===== config.mk =====
export PLATFORM = ihp-sg13g2
export DESIGN_NAME = bcd_rtc_clock
export DESIGN_NICKNAME = d
export VERILOG_FILES = /design/src/rtl/bcd_rtc_clock.sv
export SDC_FILE = /design/constraint.sdc
export NUM_CORES = 1
export LEC_CHECK = 0
export BUFFER_PORTS_ARGS = -buffer_cell sg13g2_buf_2
export CORE_UTILIZATION = 50
export CTS_CLUSTER_DIAMETER = 200
export DETAILED_ROUTE_END_ITERATION = 6
export HOLD_SLACK_MARGIN = 0.08
export PLACE_DENSITY = 0.72
export SYNTH_ARGS = -nofsm -noshare
export SYNTH_HDL_FRONTEND = slang
export SYNTH_SLANG_ARGS = --single-unit

===== constraint.sdc =====
create_clock -name clk -period 1.58 [get_ports clk]
set_clock_uncertainty 0.1 [all_clocks]
set_input_delay 0.158 -clock clk [delete_from_list [all_inputs] [get_ports clk]]
set_output_delay 0.158 -clock clk [all_outputs]
set_load 0.01 [all_outputs]

===== src/rtl/bcd_rtc_clock.sv =====
// Packed-BCD real-time clock: hh:mm:ss with runtime 12h/24h mode, tick prescaler,
// validated synchronous time load and an hh:mm alarm with one-cycle pulse outputs.
module bcd_rtc_clock #(
    parameter int PRESCALE = 1,
    parameter bit ALARM_EN = 1
) (
    input  logic       clk,
    input  logic       reset,
    input  logic       tick_in,
    input  logic       mode_24h,
    input  logic       load,
    input  logic [7:0] load_hh,
    input  logic [7:0] load_mm,
    input  logic [7:0] load_ss,
    input  logic       load_pm,
    input  logic       alarm_on,
    input  logic [7:0] alarm_hh,
    input  logic [7:0] alarm_mm,
    input  logic       alarm_pm,
    output logic [7:0] hh,
    output logic [7:0] mm,
    output logic [7:0] ss,
    output logic       pm,
    output logic       sec_pulse,
    output logic       min_pulse,
    output logic       alarm_hit,
    output logic       load_err
);

    localparam logic [15:0] PRESC_LAST = 16'(PRESCALE - 1);

    logic        mode_q;
    logic [15:0] presc;

    logic [7:0]  adv_hh, adv_mm, adv_ss, conv_hh;
    logic        adv_pm, adv_min, conv_pm;
    logic        conv, tick_adv, load_ok, alarm_ok, alarm_fire;

    // Both digits must be decimal; BCD ordering matches numeric ordering once they are.
    function automatic logic bcd_le(input logic [7:0] v, input logic [7:0] lim);
        return (v[7:4] <= 4'd9) && (v[3:0] <= 4'd9) && (v <= lim);
    endfunction

    function automatic logic hours_ok(input logic [7:0] h, input logic m24);
        if (m24)
            return bcd_le(h, 8'h23);
        return bcd_le(h, 8'h12) && (h != 8'h00);
    endfunction

    function automatic logic [7:0] inc_bcd60(input logic [7:0] v);
        if (v[3:0] == 4'd9)
            return (v[7:4] == 4'd5) ? 8'h00 : {v[7:4] + 4'd1, 4'd0};
        return {v[7:4], v[3:0] + 4'd1};
    endfunction

    function automatic logic [7:0] inc_hours(input logic [7:0] h, input logic m24);
        if (m24 && h == 8'h23)
            return 8'h00;
        if (!m24 && h == 8'h12)
            return 8'h01;
        if (h[3:0] == 4'd9)
            return {h[7:4] + 4'd1, 4'd0};
        return {h[7:4], h[3:0] + 4'd1};
    endfunction

    // Digit-wise +12 / -12 keeps every intermediate a legal BCD digit.
    function automatic logic [7:0] to24(input logic [7:0] h, input logic p);
        if (h == 8'h12)
            return p ? 8'h12 : 8'h00;
        if (!p)
            return h;
        if (h[3:0] >= 4'd8)
            return {h[7:4] + 4'd2, h[3:0] - 4'd8};
        return {h[7:4] + 4'd1, h[3:0] + 4'd2};
    endfunction

    function automatic logic [7:0] to12(input logic [7:0] h);
        if (h == 8'h00)
            return 8'h12;
        if (h <= 8'h12)
            return h;
        if (h[3:0] >= 4'd2)
            return {h[7:4] - 4'd1, h[3:0] - 4'd2};
        return {h[7:4] - 4'd2, h[3:0] + 4'd8};
    endfunction

    always_comb begin
        adv_ss  = inc_bcd60(ss);
        adv_min = (ss == 8'h59);
        adv_mm  = mm;
        adv_hh  = hh;
        adv_pm  = pm;
        if (adv_min) begin
            adv_mm = inc_bcd60(mm);
            if (mm == 8'h59) begin
                adv_hh = inc_hours(hh, mode_q);
                if (mode_q)
                    adv_pm = (adv_hh >= 8'h12);
                else if (hh == 8'h11)
                    adv_pm = !pm;
            end
        end
    end

    always_comb begin
        conv     = (mode_24h != mode_q);
        conv_hh  = mode_q ? to12(hh) : to24(hh, pm);
        conv_pm  = mode_q ? (hh >= 8'h12) : pm;
        tick_adv = tick_in && (presc == PRESC_LAST);
        load_ok  = bcd_le(load_ss, 8'h59) && bcd_le(load_mm, 8'h59) && hours_ok(load_hh, mode_q);
        alarm_ok = bcd_le(alarm_mm, 8'h59) && hours_ok(alarm_hh, mode_q);
        // sec_pulse marks that the current time came from a tick, never from a load.
        alarm_fire = ALARM_EN && alarm_on && sec_pulse && alarm_ok &&
                     (hh == alarm_hh) && (mm == alarm_mm) && (ss == 8'h00) &&
                     (mode_q || (pm == alarm_pm));
    end

    always_ff @(posedge clk) begin
        if (reset) begin
            hh        <= mode_24h ? 8'h00 : 8'h12;
            mm        <= 8'h00;
            ss        <= 8'h00;
            pm        <= 1'b0;
            mode_q    <= mode_24h;
            presc     <= 16'd0;
            sec_pulse <= 1'b0;
            min_pulse <= 1'b0;
            alarm_hit <= 1'b0;
            load_err  <= 1'b0;
        end else begin
            sec_pulse <= 1'b0;
            min_pulse <= 1'b0;
            load_err  <= 1'b0;
            alarm_hit <= alarm_fire;
            if (conv) begin
                hh     <= conv_hh;
                pm     <= conv_pm;
                mode_q <= mode_24h;
            end else if (load) begin
                if (load_ok) begin
                    hh    <= load_hh;
                    mm    <= load_mm;
                    ss    <= load_ss;
                    pm    <= mode_q ? (load_hh >= 8'h12) : load_pm;
                    presc <= 16'd0;
                end else begin
                    load_err <= 1'b1;
                end
            end else if (tick_in) begin
                if (tick_adv) begin
                    presc     <= 16'd0;
                    hh        <= adv_hh;
                    mm        <= adv_mm;
                    ss        <= adv_ss;
                    pm        <= adv_pm;
                    sec_pulse <= 1'b1;
                    min_pulse <= adv_min;
                end else begin
                    presc <= presc + 16'd1;
                end
            end
        end
    end

endmodule


==> results of run 1 <==
[cells in the mapped netlist]
library cell / n
o21ai_1: 66
nand2_1: 56
dfrbpq_1: 46
nor2_1: 46
a21oi_1: 43
inv_1: 30
nor3_1: 27
buf_1: 26
nand2b_1: 23
nand3_1: 20
and2_1: 18
nor4_1: 18
nand4_1: 16
xnor2_1: 15
a221oi_1: 13
buf_2: 12
xor2_1: 12
a22oi_1: 10
mux2_1: 9
nor2b_1: 9
buf_4: 8
a21o_1: 7
or3_1: 7
and3_1: 6
or2_1: 6
nand3b_1: 4
nor3_2: 4
nor4_2: 4
a21oi_2: 3
and4_1: 3
buf_8: 2
nand2_2: 1
nand2b_2: 1
nor2_2: 1
or4_1: 1
tiehi: 1
[how the worst min path moves through the flow]
stage	to	slack (ps)
2_1_floorplan	alarm_hit	190
3_3_place_gp	mode_q	180
3_5_place_dp	mode_q	180
4_1_cts	ss[5]	80
5_1_grt	mm[4]	80
6_report	ss[7]	90
[through the flow]
step / TNS [ps] / std cells / utilization / area, um2 / total power (uW)
CTS: 0 / 763 / 0.6333 / 8976 / 2776
detailed placement: -38.54 / 741 / 0.6098 / 8644 / 2278
global route: -287.7 / 782 / 0.6521 / 9243 / 2929
finish: 0 / 782 / 0.6521 / 9243 / 2802
global placement: 0 / 741 / 0.6098 / 8644 / 2267
floorplan: 0 / 619 / - / 7693 / 2079
[timing repair]
item / in CTS / in global routing
setup endpoints to repair: 5 / 35
hold endpoints to repair: 6 / 1
gates resized for setup: 1 / 27
hold buffers: 11 / 1
pin swaps: 0 / 21
setup buffers: 0 / 19
[layer usage]
layer | track usage | vias to the layer above | part of all wire | wire length (um)
Metal5 | 0 | - | 0 | 0
Metal3 | 0.1515 | 237 | 0.41 | 7726
Metal4 | 0.002987 | 0 | 0.064 | 1202
Metal1 | - | 2413 | - | -
Metal2 | 0.2672 | 2185 | 0.52 | 9736
[sequential cells by signal, summed over array words and instances, names as in the netlist]
signal     flops
sec_pulse      1
mode_q         1
ss             8
presc         16
min_pulse      1
hh             8
mm             8
pm             1
load_err       1
alarm_hit      1
[final cells by class]
type / count / area, um2 / area share
Clock buffer: 9 / 130.6 / 0.01413
Clock inverter: 2 / 10.89 / 0.001178
Inverter: 30 / 163.3 / 0.01767
Multi-Input combinational cell: 449 / 4592 / 0.4969
Sequential cell: 46 / 2259 / 0.2444
Tie cell: 46 / 333.8 / 0.03612
Timing Repair Buffer: 200 / 1753 / 0.1896
[tightest hold or removal path, delay by kind of cell]
| kind | cells | cell delay (ps) |
|---|---|---|
| compound gates | 1 | 120 |
| buf+inv | 1 | 70 |
| simple gates | 1 | 50 |
[cell families (layout without fill, tap and decap cells)]
kind of cell,Yosys count,in the layout
AOI/OAI and AO/OA,142,142
xor gates and xnor gates,27,27
buffers and inverters,78,241
DFF,46,46
muxes,9,9
other,1,46
and+or+nand+nor,271,271
[where the power goes]
part / internal, uW / total, uW / switching, uW
Clock: 214 / 487 / 273
Sequential: 1610 / 1650 / 32.1
Combinational: 278 / 668 / 390
Total: 2110 / 2800 / 696
[cells in the final DEF, fill, tap and decap left out, types with 13 or more instances in the layout]
| cell | netlist | routed |
|---|---|---|
| inv_1 | 30 | 32 |
| nand2_1 | 56 | 54 |
| a21oi_1 | 43 | 42 |
| nand4_1 | 16 | 16 |
| nor3_1 | 27 | 23 |
| o21ai_1 | 66 | 66 |
| nor2_1 | 46 | 41 |
| a221oi_1 | 13 | 13 |
| xnor2_1 | 15 | 15 |
| nand2b_1 | 23 | 23 |
| buf_1 | 26 | 97 |
| nand3_1 | 20 | 20 |
| buf_2 | 12 | 86 |
| and2_1 | 18 | 17 |
| buf_4 | 8 | 14 |
| nor4_1 | 18 | 14 |
| dfrbpq_1 | 46 | 43 |
| tiehi | 1 | 46 |
==> out/qor.yml, run 1 <==
status:
  status: "finished, final reports clean"
worst_setup_path:
  endpoint: "mm[6]"
  endpoint_kind: "flop"
  reg2reg_slack_ps: 40
  slowest_delay_ps: 210
  setup.worst_path.start_class: "flop"
  cpMaxStageDelayCell: "nand4_1"
  crit_buf_inv: 0
  ff2ff_path_depth: 7
  worstPathMaxFanout: 4
  critical_path.startpoint: "presc[11]"
  cp_num_cells: 7
  required_ps: 1610
  worst_r2r_endpoint: "mm[6]"
  rr_startpoint: "presc[11]"
  cp_data_arrival_time_ps: 1570
  worstPathCellList: "nor4_2, nand4_1, nor3_2, nand4_1, a21oi_2, mux2_1, and2_1"
  crit_family: "simple AND/OR/NAND/NOR gates"
  crit_top_cell: "nand4_1"
  critical_path_class: "flop to flop"
logic_synthesis:
  synth_xor_xnor_area_share: 0.05320
  yosysWarnings: 1
  syn_inst: 574
  yosysSeqAreaShare: 0.3059
  yosys-top-cells-area: "dfrbpq_1, o21ai_1, nand2_1, a21oi_1, nor2_1"
  synth_area_per_cell_um2: 12.83
  synth_mux_area_frac: 0.02217
  synth_compound_area_frac: 0.1926
  synthSimpleGateAreaFrac: 0.3404
  synth_comb_area_leader: "simple AND/OR/NAND/NOR gates"
  yosys.area.top_type: "dfrbpq_1"
  ys_ff_latch: 46
  yosysUniqueCellTypes: 36
  synth_top_cell_area_share: 0.3059
  netlist_area_um2: 7366
place:
  post-dp-hpwl_mm: 15.06
  gp_congestion: 0.5016
  port_buffers: 76
  place_ws_ps: -23.61
floorplan:
  core-area_um2: 14170
  die_x_um: 156.4
  ios: 77
  start_util: 0.5197
  rows: 31
  die_h_um: 156.4
  tap_cells: 0
  die_area_um2: 24450
sta:
  finalCritPeriodShare: 0.9775
  worst_slack_ps: 35.61
  finalSetupViolations: 0
  rsz0062_at_grt: "yes"
  hold-worst-slack_ps: 90.43
  tightest_slew_ps: 267.3
  relSlewSlack: 0.8934
  drv_fanout: 0
  slew_violations: 0
  layout_min_cycle_time_ps: 1544
  fmax_ghz: 0.6475
  finalHoldViolCount: 0
pwr:
  p_per_area_nw_per_um2: 303.2
  p_leak_uw: 0.3435
  irDropWorstVdd_v: 0.005222
drt:
  postRouteWirelength_mm: 18.67
  drt-pass1-iter-count: 4
  vias_per_cell: 6.183
  routedWlPerCell_um: 23.87
  final_antenna_net_count: 0
  dr_total_vias: 4835
  drtIter0Drc: 355
  remaining_drc_errors: 0
grt:
  first_global_vias: 4648
  antenna_found_initial: 0
  grt_usage: 0.1021
  grt_first_pass_wirelength_mm: 29.09
  grt_max_degree: 9
  overflow: 0
clock_tree:
  tritoncts: "built"
  htreeDepth: 3
  insertion_delay_ps: 240
  clockBufferDepth: 2
  numCtsBuffers: 9
  root_buffer: "buf_4"
  clk_pin_slew_ps: 50
  clkSinkCount: 46
layout:
  areaGrowthSynthToFinish_pct: 25.47
  nets: 830
  fillerInstances: 804
  antenna_cells: 0
  layout-drive-gt1-share: 0.1739
flow_run:
  maxCapViolCount: 0
min_path:
  hold_path_class: "input port to flop"
  hp-start: "load_ss[7]"
  min_path_cells: 3
Note: power is estimated with default switching activity, not from simulation.
==> inputs of run 2 (changes only) <==
--- a/config.mk
+++ b/config.mk
@@ -11,5 +11,5 @@
 export DETAILED_ROUTE_END_ITERATION = 6
 export HOLD_SLACK_MARGIN = 0.08
-export PLACE_DENSITY = 0.72
+export PLACE_DENSITY = 0.75
 export SYNTH_ARGS = -nofsm -noshare
 export SYNTH_HDL_FRONTEND = slang
==> constraint.sdc (replaced) <==
create_clock -name clk -period 1.28 [get_ports clk]
set_clock_uncertainty 0.1 [all_clocks]
set_input_delay 0.192 -clock clk [delete_from_list [all_inputs] [get_ports clk]]
set_output_delay 0.192 -clock clk [all_outputs]
set_load 0.01 [all_outputs]
==> run 2 against run 1 <==
The flow now finishes with violations (negative setup slack); critical path depth up 1; clock-buffer cell count up 3; sequential power up 23%; largest cell class unchanged; critical endpoint unchanged; clock power up 35%; worst hold slack better by 11 ps; wire length up 18%; sequential share of layout area down 2.7 points.
==> out/qor.yml, run 2 (synthesis gave the netlist of run 1 again) <==
status:
  status: "complete, but fails checks"
  violations: "negative setup slack"
layout:
  antenna_cells: 0
  nets: 949
  stdcell_count: 904
  regMostFlops: "presc"
  seqCellArea_um2: 2279
  mostFrequentLayoutCells: "buf_1, buf_2, o21ai_1, nand2_1, tiehi"
  fin_util: 0.7387
  largest_register_ffs: 16
  areaGrowthSynthToFinish_pct: 42.14
  multi_input_comb_area_um2: 4770
  fillerInstances: 681
  layout_commonest_cell: "buf_1"
  layout-drive-gt1-share: 0.2467
worst_setup_path:
  slowest_delay_ps: 210
  setup.worst_path.start_class: "flop"
  endpoint_kind: "flop"
  cpMaxStageDelayCell: "nor4_2"
  worstPathCellList: "nor4_2, nand4_1, buf_2, nor3_2, nand4_1, a21oi_2, mux2_1, and2_1"
  crit_top_cell: "nand4_1"
  critical_path_class: "flop to flop"
  cp_data_arrival_time_ps: 1710
  required_ps: 1310
  worstPathMaxFanout: 4
grt:
  grt_first_pass_wirelength_mm: 33.39
  gr-usage-metal4: 0.008215
  first_global_vias: 5158
  grt-busiest-layer: "Metal2"
  grt_usage: 0.1180
  overflow: 0
  antenna_found_initial: 0
  use_metal3: 0.1645
  gr-usage-metal2: 0.3178
  grt_max_degree: 9
sta:
  drv_fanout: 0
  rsz0062_at_grt: "yes"
  hold-worst-slack_ps: 101.2
  worst_slack_ps: -400.0
  slew_violations: 0
  finalHoldViolCount: 0
  fmax_ghz: 0.5953
  layout_min_cycle_time_ps: 1680
  tightest_slew_ps: 233.2
  setup_tns_ps: -8889
  finalCritPeriodShare: 1.312
  relSlewSlack: 0.9070
  finalSetupViolations: 42
floorplan:
  start_util: 0.5197
  tap_cells: 0
  ios: 77
  die_h_um: 156.4
  die_x_um: 156.4
  rows: 31
  die_area_um2: 24450
  core-area_um2: 14170
place:
  place_inst: 860
  post-dp-hpwl_mm: 16.77
  gp_congestion: 0.5255
  port_buffers: 76
  place_ws_ps: -323.8
drt:
  postRouteWirelength_mm: 21.97
  final_antenna_net_count: 0
  remaining_drc_errors: 0
  drt-pass1-iter-count: 5
  dr_total_vias: 5601
  vias_per_cell: 6.196
  drtIter0Drc: 583
  routedWlPerCell_um: 24.30
pwr:
  p_per_area_nw_per_um2: 352.0
  irDropWorstVdd_v: 0.005853
  intPower_uw: 2730
  power_frac_comb: 0.271
  swShare: 0.2592
  clockPowerShare: 0.178
  seq_power_share: 0.551
  p_leak_uw: 0.2936
  p_sw_uw: 955.3
clock_tree:
  clockBufferDepth: 2
  clk_pin_slew_ps: 50
  tritoncts: "built"
  root_buffer: "buf_4"
  insertion_delay_ps: 240
  htreeDepth: 3
  numCtsBuffers: 9
  clkSinkCount: 46
min_path:
  hold_path_class: "input port to flop"
flow_run:
  maxCapViolCount: 0
run 2: cell count changes in the layout (fill, tap and decap cells not counted), moves of 5 or more:
cell / previous run / this run
buf_1: 97 / 183
buf_2: 86 / 123
dfrbpq_1: 43 / 32
dfrbpq_2: 3 / 14
dlygate4sd3_1: 12 / 1
nor3_1: 23 / 13
nor3_2: 8 / 18
buf_8: 0 / 8
nand2_1: 54 / 48
nand2_2: 3 / 9
a21oi_1: 42 / 37
a21oi_2: 4 / 9
nor4_1: 14 / 9
nor4_2: 8 / 13
run 2: stage by stage:
step                      total power [uW]  area, um2
after detailed placement              2956       9622
final                                 3685      10470
after floorplan                       2589       7809
after global placement                2927       9622
after global routing                  3832      10470
after CTS                             3643      10260
run 2: critical path, delay by kind of cell, from the launching register on:
kind | cells | cell delay, ps
simple gates | 5 | 780
mux | 1 | 210
flops | 1 | 200
compound gates | 1 | 170
buf+inv | 1 | 120
run 2: final cells by class:
| type | instances | share of cell area |
|---|---|---|
| Inverter | 30 | 0.01577 |
| Tie cell | 46 | 0.03188 |
| Timing Repair Buffer | 319 | 0.2636 |
| Clock buffer | 12 | 0.01456 |
| Multi-Input combinational cell | 449 | 0.4556 |
| Sequential cell | 46 | 0.2176 |
| Clock inverter | 2 | 0.001040 |
run 2: path summary, 6_finish.rpt:
| path | from | to | slack, ps | cells past startpoint |
|---|---|---|---|---|
| worst max register to register | presc[8] | mm[6] | -400 | 8 |
| worst min register to register | presc[15] | presc[15] | 300 | 3 |
| worst min-delay path | mode_24h | mode_q | 100 | 2 |
| worst max-delay path | presc[8] | mm[6] | -400 | 8 |
run 2: layer usage:
layer,part of all wire,vias up,wire length (um)
Metal1,-,2656,-
Metal2,0.52,2568,11530
Metal3,0.38,377,8301
Metal4,0.097,0,2134
Metal5,0,-,0
run 2: timing repair:
action / 4_1_cts / 5_1_grt
pin swaps: 37 / 47
setup endpoints to repair: 45 / 45
setup buffers: 25 / 13
hold buffers: 1 / 0
resized for setup: 45 / 40
cloned: 0 / 0
endpoints found under the hold margin: 1 / 0
run 2: power groups by stage:
stage	registers, uW	clock network, uW	logic, uW
final	2030	656	999
after global routing	2030	712	1090
after CTS	2030	659	955
after detailed placement	2050	0	902
after global placement	2050	0	875
after floorplan	2050	0	541
==> inputs of run 3 (changes only) <==
Settings changed: CORE_ASPECT_RATIO from default to 0.75, PLACE_DENSITY 0.75 to 0.72.
Clock period 1.28 ns to 1.6 ns, I/O delays scaled along.
==> run 3 against run 2 <==
The run now ends clean; flip-flop and latch count unchanged; register-to-register slack improved by 440 ps; total power decreased by 18%; sequential share of layout area is 3.0 points higher; critical path type unchanged; largest cell class unchanged.
==> out/qor.yml, run 3 (synthesis gave the netlist of run 1 again) <==
layout:
  mostFrequentLayoutCells: "buf_1, buf_2, o21ai_1, nand2_1"
  stdcell_count: 773
  final_area_um2: 9112
  largest_register_ffs: 16
  nets: 821
  areaGrowthSynthToFinish_pct: 23.69
  regMostFlops: "presc"
  layout_commonest_cell: "buf_1"
  layout-drive-gt1-share: 0.1604
  antenna_cells: 0
min_path:
  hp-start: "mode_24h"
  hold_path_end: "mode_q"
  min_path_cells: 1
  hold_path_class: "input port to flop"
pwr:
  p_per_area_nw_per_um2: 331.9
  irDropWorstVdd_v: 0.008451
  clockPowerShare: 0.240
  p_leak_uw: 0.3541
  swShare: 0.2429
  intPower_uw: 2289
  seq_power_share: 0.537
  finalPower_uw: 3025
  p_sw_uw: 734.7
  power_frac_comb: 0.222
place:
  port_buffers: 76
  post-dp-hpwl_mm: 15.61
  place_area_um2: 8722
  gp_congestion: 0.5553
  place_inst: 750
clock_tree:
  htreeDepth: 3
  tritoncts: "built"
  root_buffer: "buf_8"
  clk_pin_slew_ps: 30
  clkSinkCount: 46
  numCtsBuffers: 9
  insertion_delay_ps: 180
  clockBufferDepth: 2
  ctsHoldBuffers: 0
drt:
  remaining_drc_errors: 0
  drt-pass1-iter-count: 5
  postRouteWirelength_mm: 19.23
  routedWlPerCell_um: 24.87
  vias_per_cell: 6.127
  drtIter0Drc: 305
  dr_total_vias: 4736
  final_antenna_net_count: 0
sta:
  setup_tns_ps: 0
  finalHoldViolCount: 0
  tightest_slew_ps: 343.4
  slew_violations: 0
  rsz0062_at_grt: "yes"
  drv_fanout: 0
  finalSetupViolations: 0
  fmax_ghz: 0.6416
  relSlewSlack: 0.8630
  finalCritPeriodShare: 0.9741
  hold-worst-slack_ps: 113.7
  layout_min_cycle_time_ps: 1559
worst_setup_path:
  endpoint_kind: "flop"
  crit_family: "simple AND/OR/NAND/NOR gates"
  worstPathMaxFanout: 4
  cpMaxStageDelayCell: "dfrbpq_2"
  ff2ff_path_depth: 8
  rr_startpoint: "presc[9]"
  crit_buf_inv: 1
  reg2reg_slack_ps: 40
  setup.worst_path.start_class: "flop"
  critical_path_class: "flop to flop"
  cp_data_arrival_time_ps: 1520
  crit_top_cell: "nand4_1"
  slowest_delay_ps: 190
  worstPathCellList: "nor4_2, nand4_1, buf_2, nor3_2, nand4_1, a21oi_2, mux2_1, and2_1"
  critical_path.startpoint: "presc[9]"
  worst_r2r_endpoint: "mm[6]"
  required_ps: 1560
grt:
  grt_usage: 0.1039
  overflow: 0
  antenna_found_initial: 0
  grt_max_degree: 9
  grt_first_pass_wirelength_mm: 29.49
  first_global_vias: 4678
floorplan:
  die_h_um: 140.1
  tap_cells: 0
  die_area_um2: 24540
  rows: 27
  ios: 77
  die_x_um: 175.2
  start_util: 0.5167
  core-area_um2: 14260
status:
  status: "finished, final reports clean"
flow_run:
  maxCapViolCount: 0
## run 3: cell count changes in the layout (fill, tap and decap cells not counted), moves of 9 or more
cell      before  now
buf_1        183  101
buf_2        123   83
nor3_1        13   26
nor3_2        18    5
dfrbpq_1      32   42
dfrbpq_2      14    4
buf_4         15    6
## run 3: through the flow
step / util / worst slack (ps)
after detailed placement: 0.6118 / -59.72
after global placement: 0.6118 / -22.48
final: 0.6392 / 41.48
after global routing: 0.6392 / -39.85
after floorplan: - / 105.8
after CTS: 0.6275 / 9.217
## run 3: worst max-delay path by stage
stage | endpoint | slack (ps) | cells after the start
2_1_floorplan | hh[1] | 110 | 9
3_3_place_gp | ss[7] | -20 | 9
3_5_place_dp | ss[2] | -60 | 9
4_1_cts | pm | 9 | 8
5_1_grt | mm[1] | -40 | 9
6_report | mm[6] | 40 | 8
## run 3: power by group through the flow
stage          clock (uW)  sequential [uW]  combinational, uW
6_report              727             1630                672
5_1_grt               794             1630                735
4_1_cts               741             1620                638
3_5_place_dp            0             1640                636
3_3_place_gp            0             1640                626
2_1_floorplan           0             1630                419
## run 3: worst reg2reg max path, delay by kind of cell, from the launching register on
family	cells	stage delay (ps)
flops	1	190
buf+inv	1	110
compound gates	1	140
simple gates	5	710
mux	1	190
## run 3: cell type report
class	count	area, um2
Timing Repair Buffer	191	1597
Tie cell	46	333.8
Inverter	30	163.3
Fill cell	817	5144
Sequential cell	46	2261
Multi-Input combinational cell	449	4534
Clock inverter	2	10.89
Clock buffer	9	212.3
## run 3: routing by layer
layer   up-vias  wire length (um)  track usage
Metal3      182              9485       0.1863
Metal1     2397                 -            -
Metal4        6               895     0.003186
Metal2     2151              8793       0.2305
Metal5        -                50    0.0002869
## run 3: timing repair
item / 4_1_cts / 5_1_grt
setup buffers: 0 / 12
gates resized for setup: 0 / 14
gates cloned: 0 / 0
pin swaps: 1 / 19
setup endpoints to repair: 1 / 25
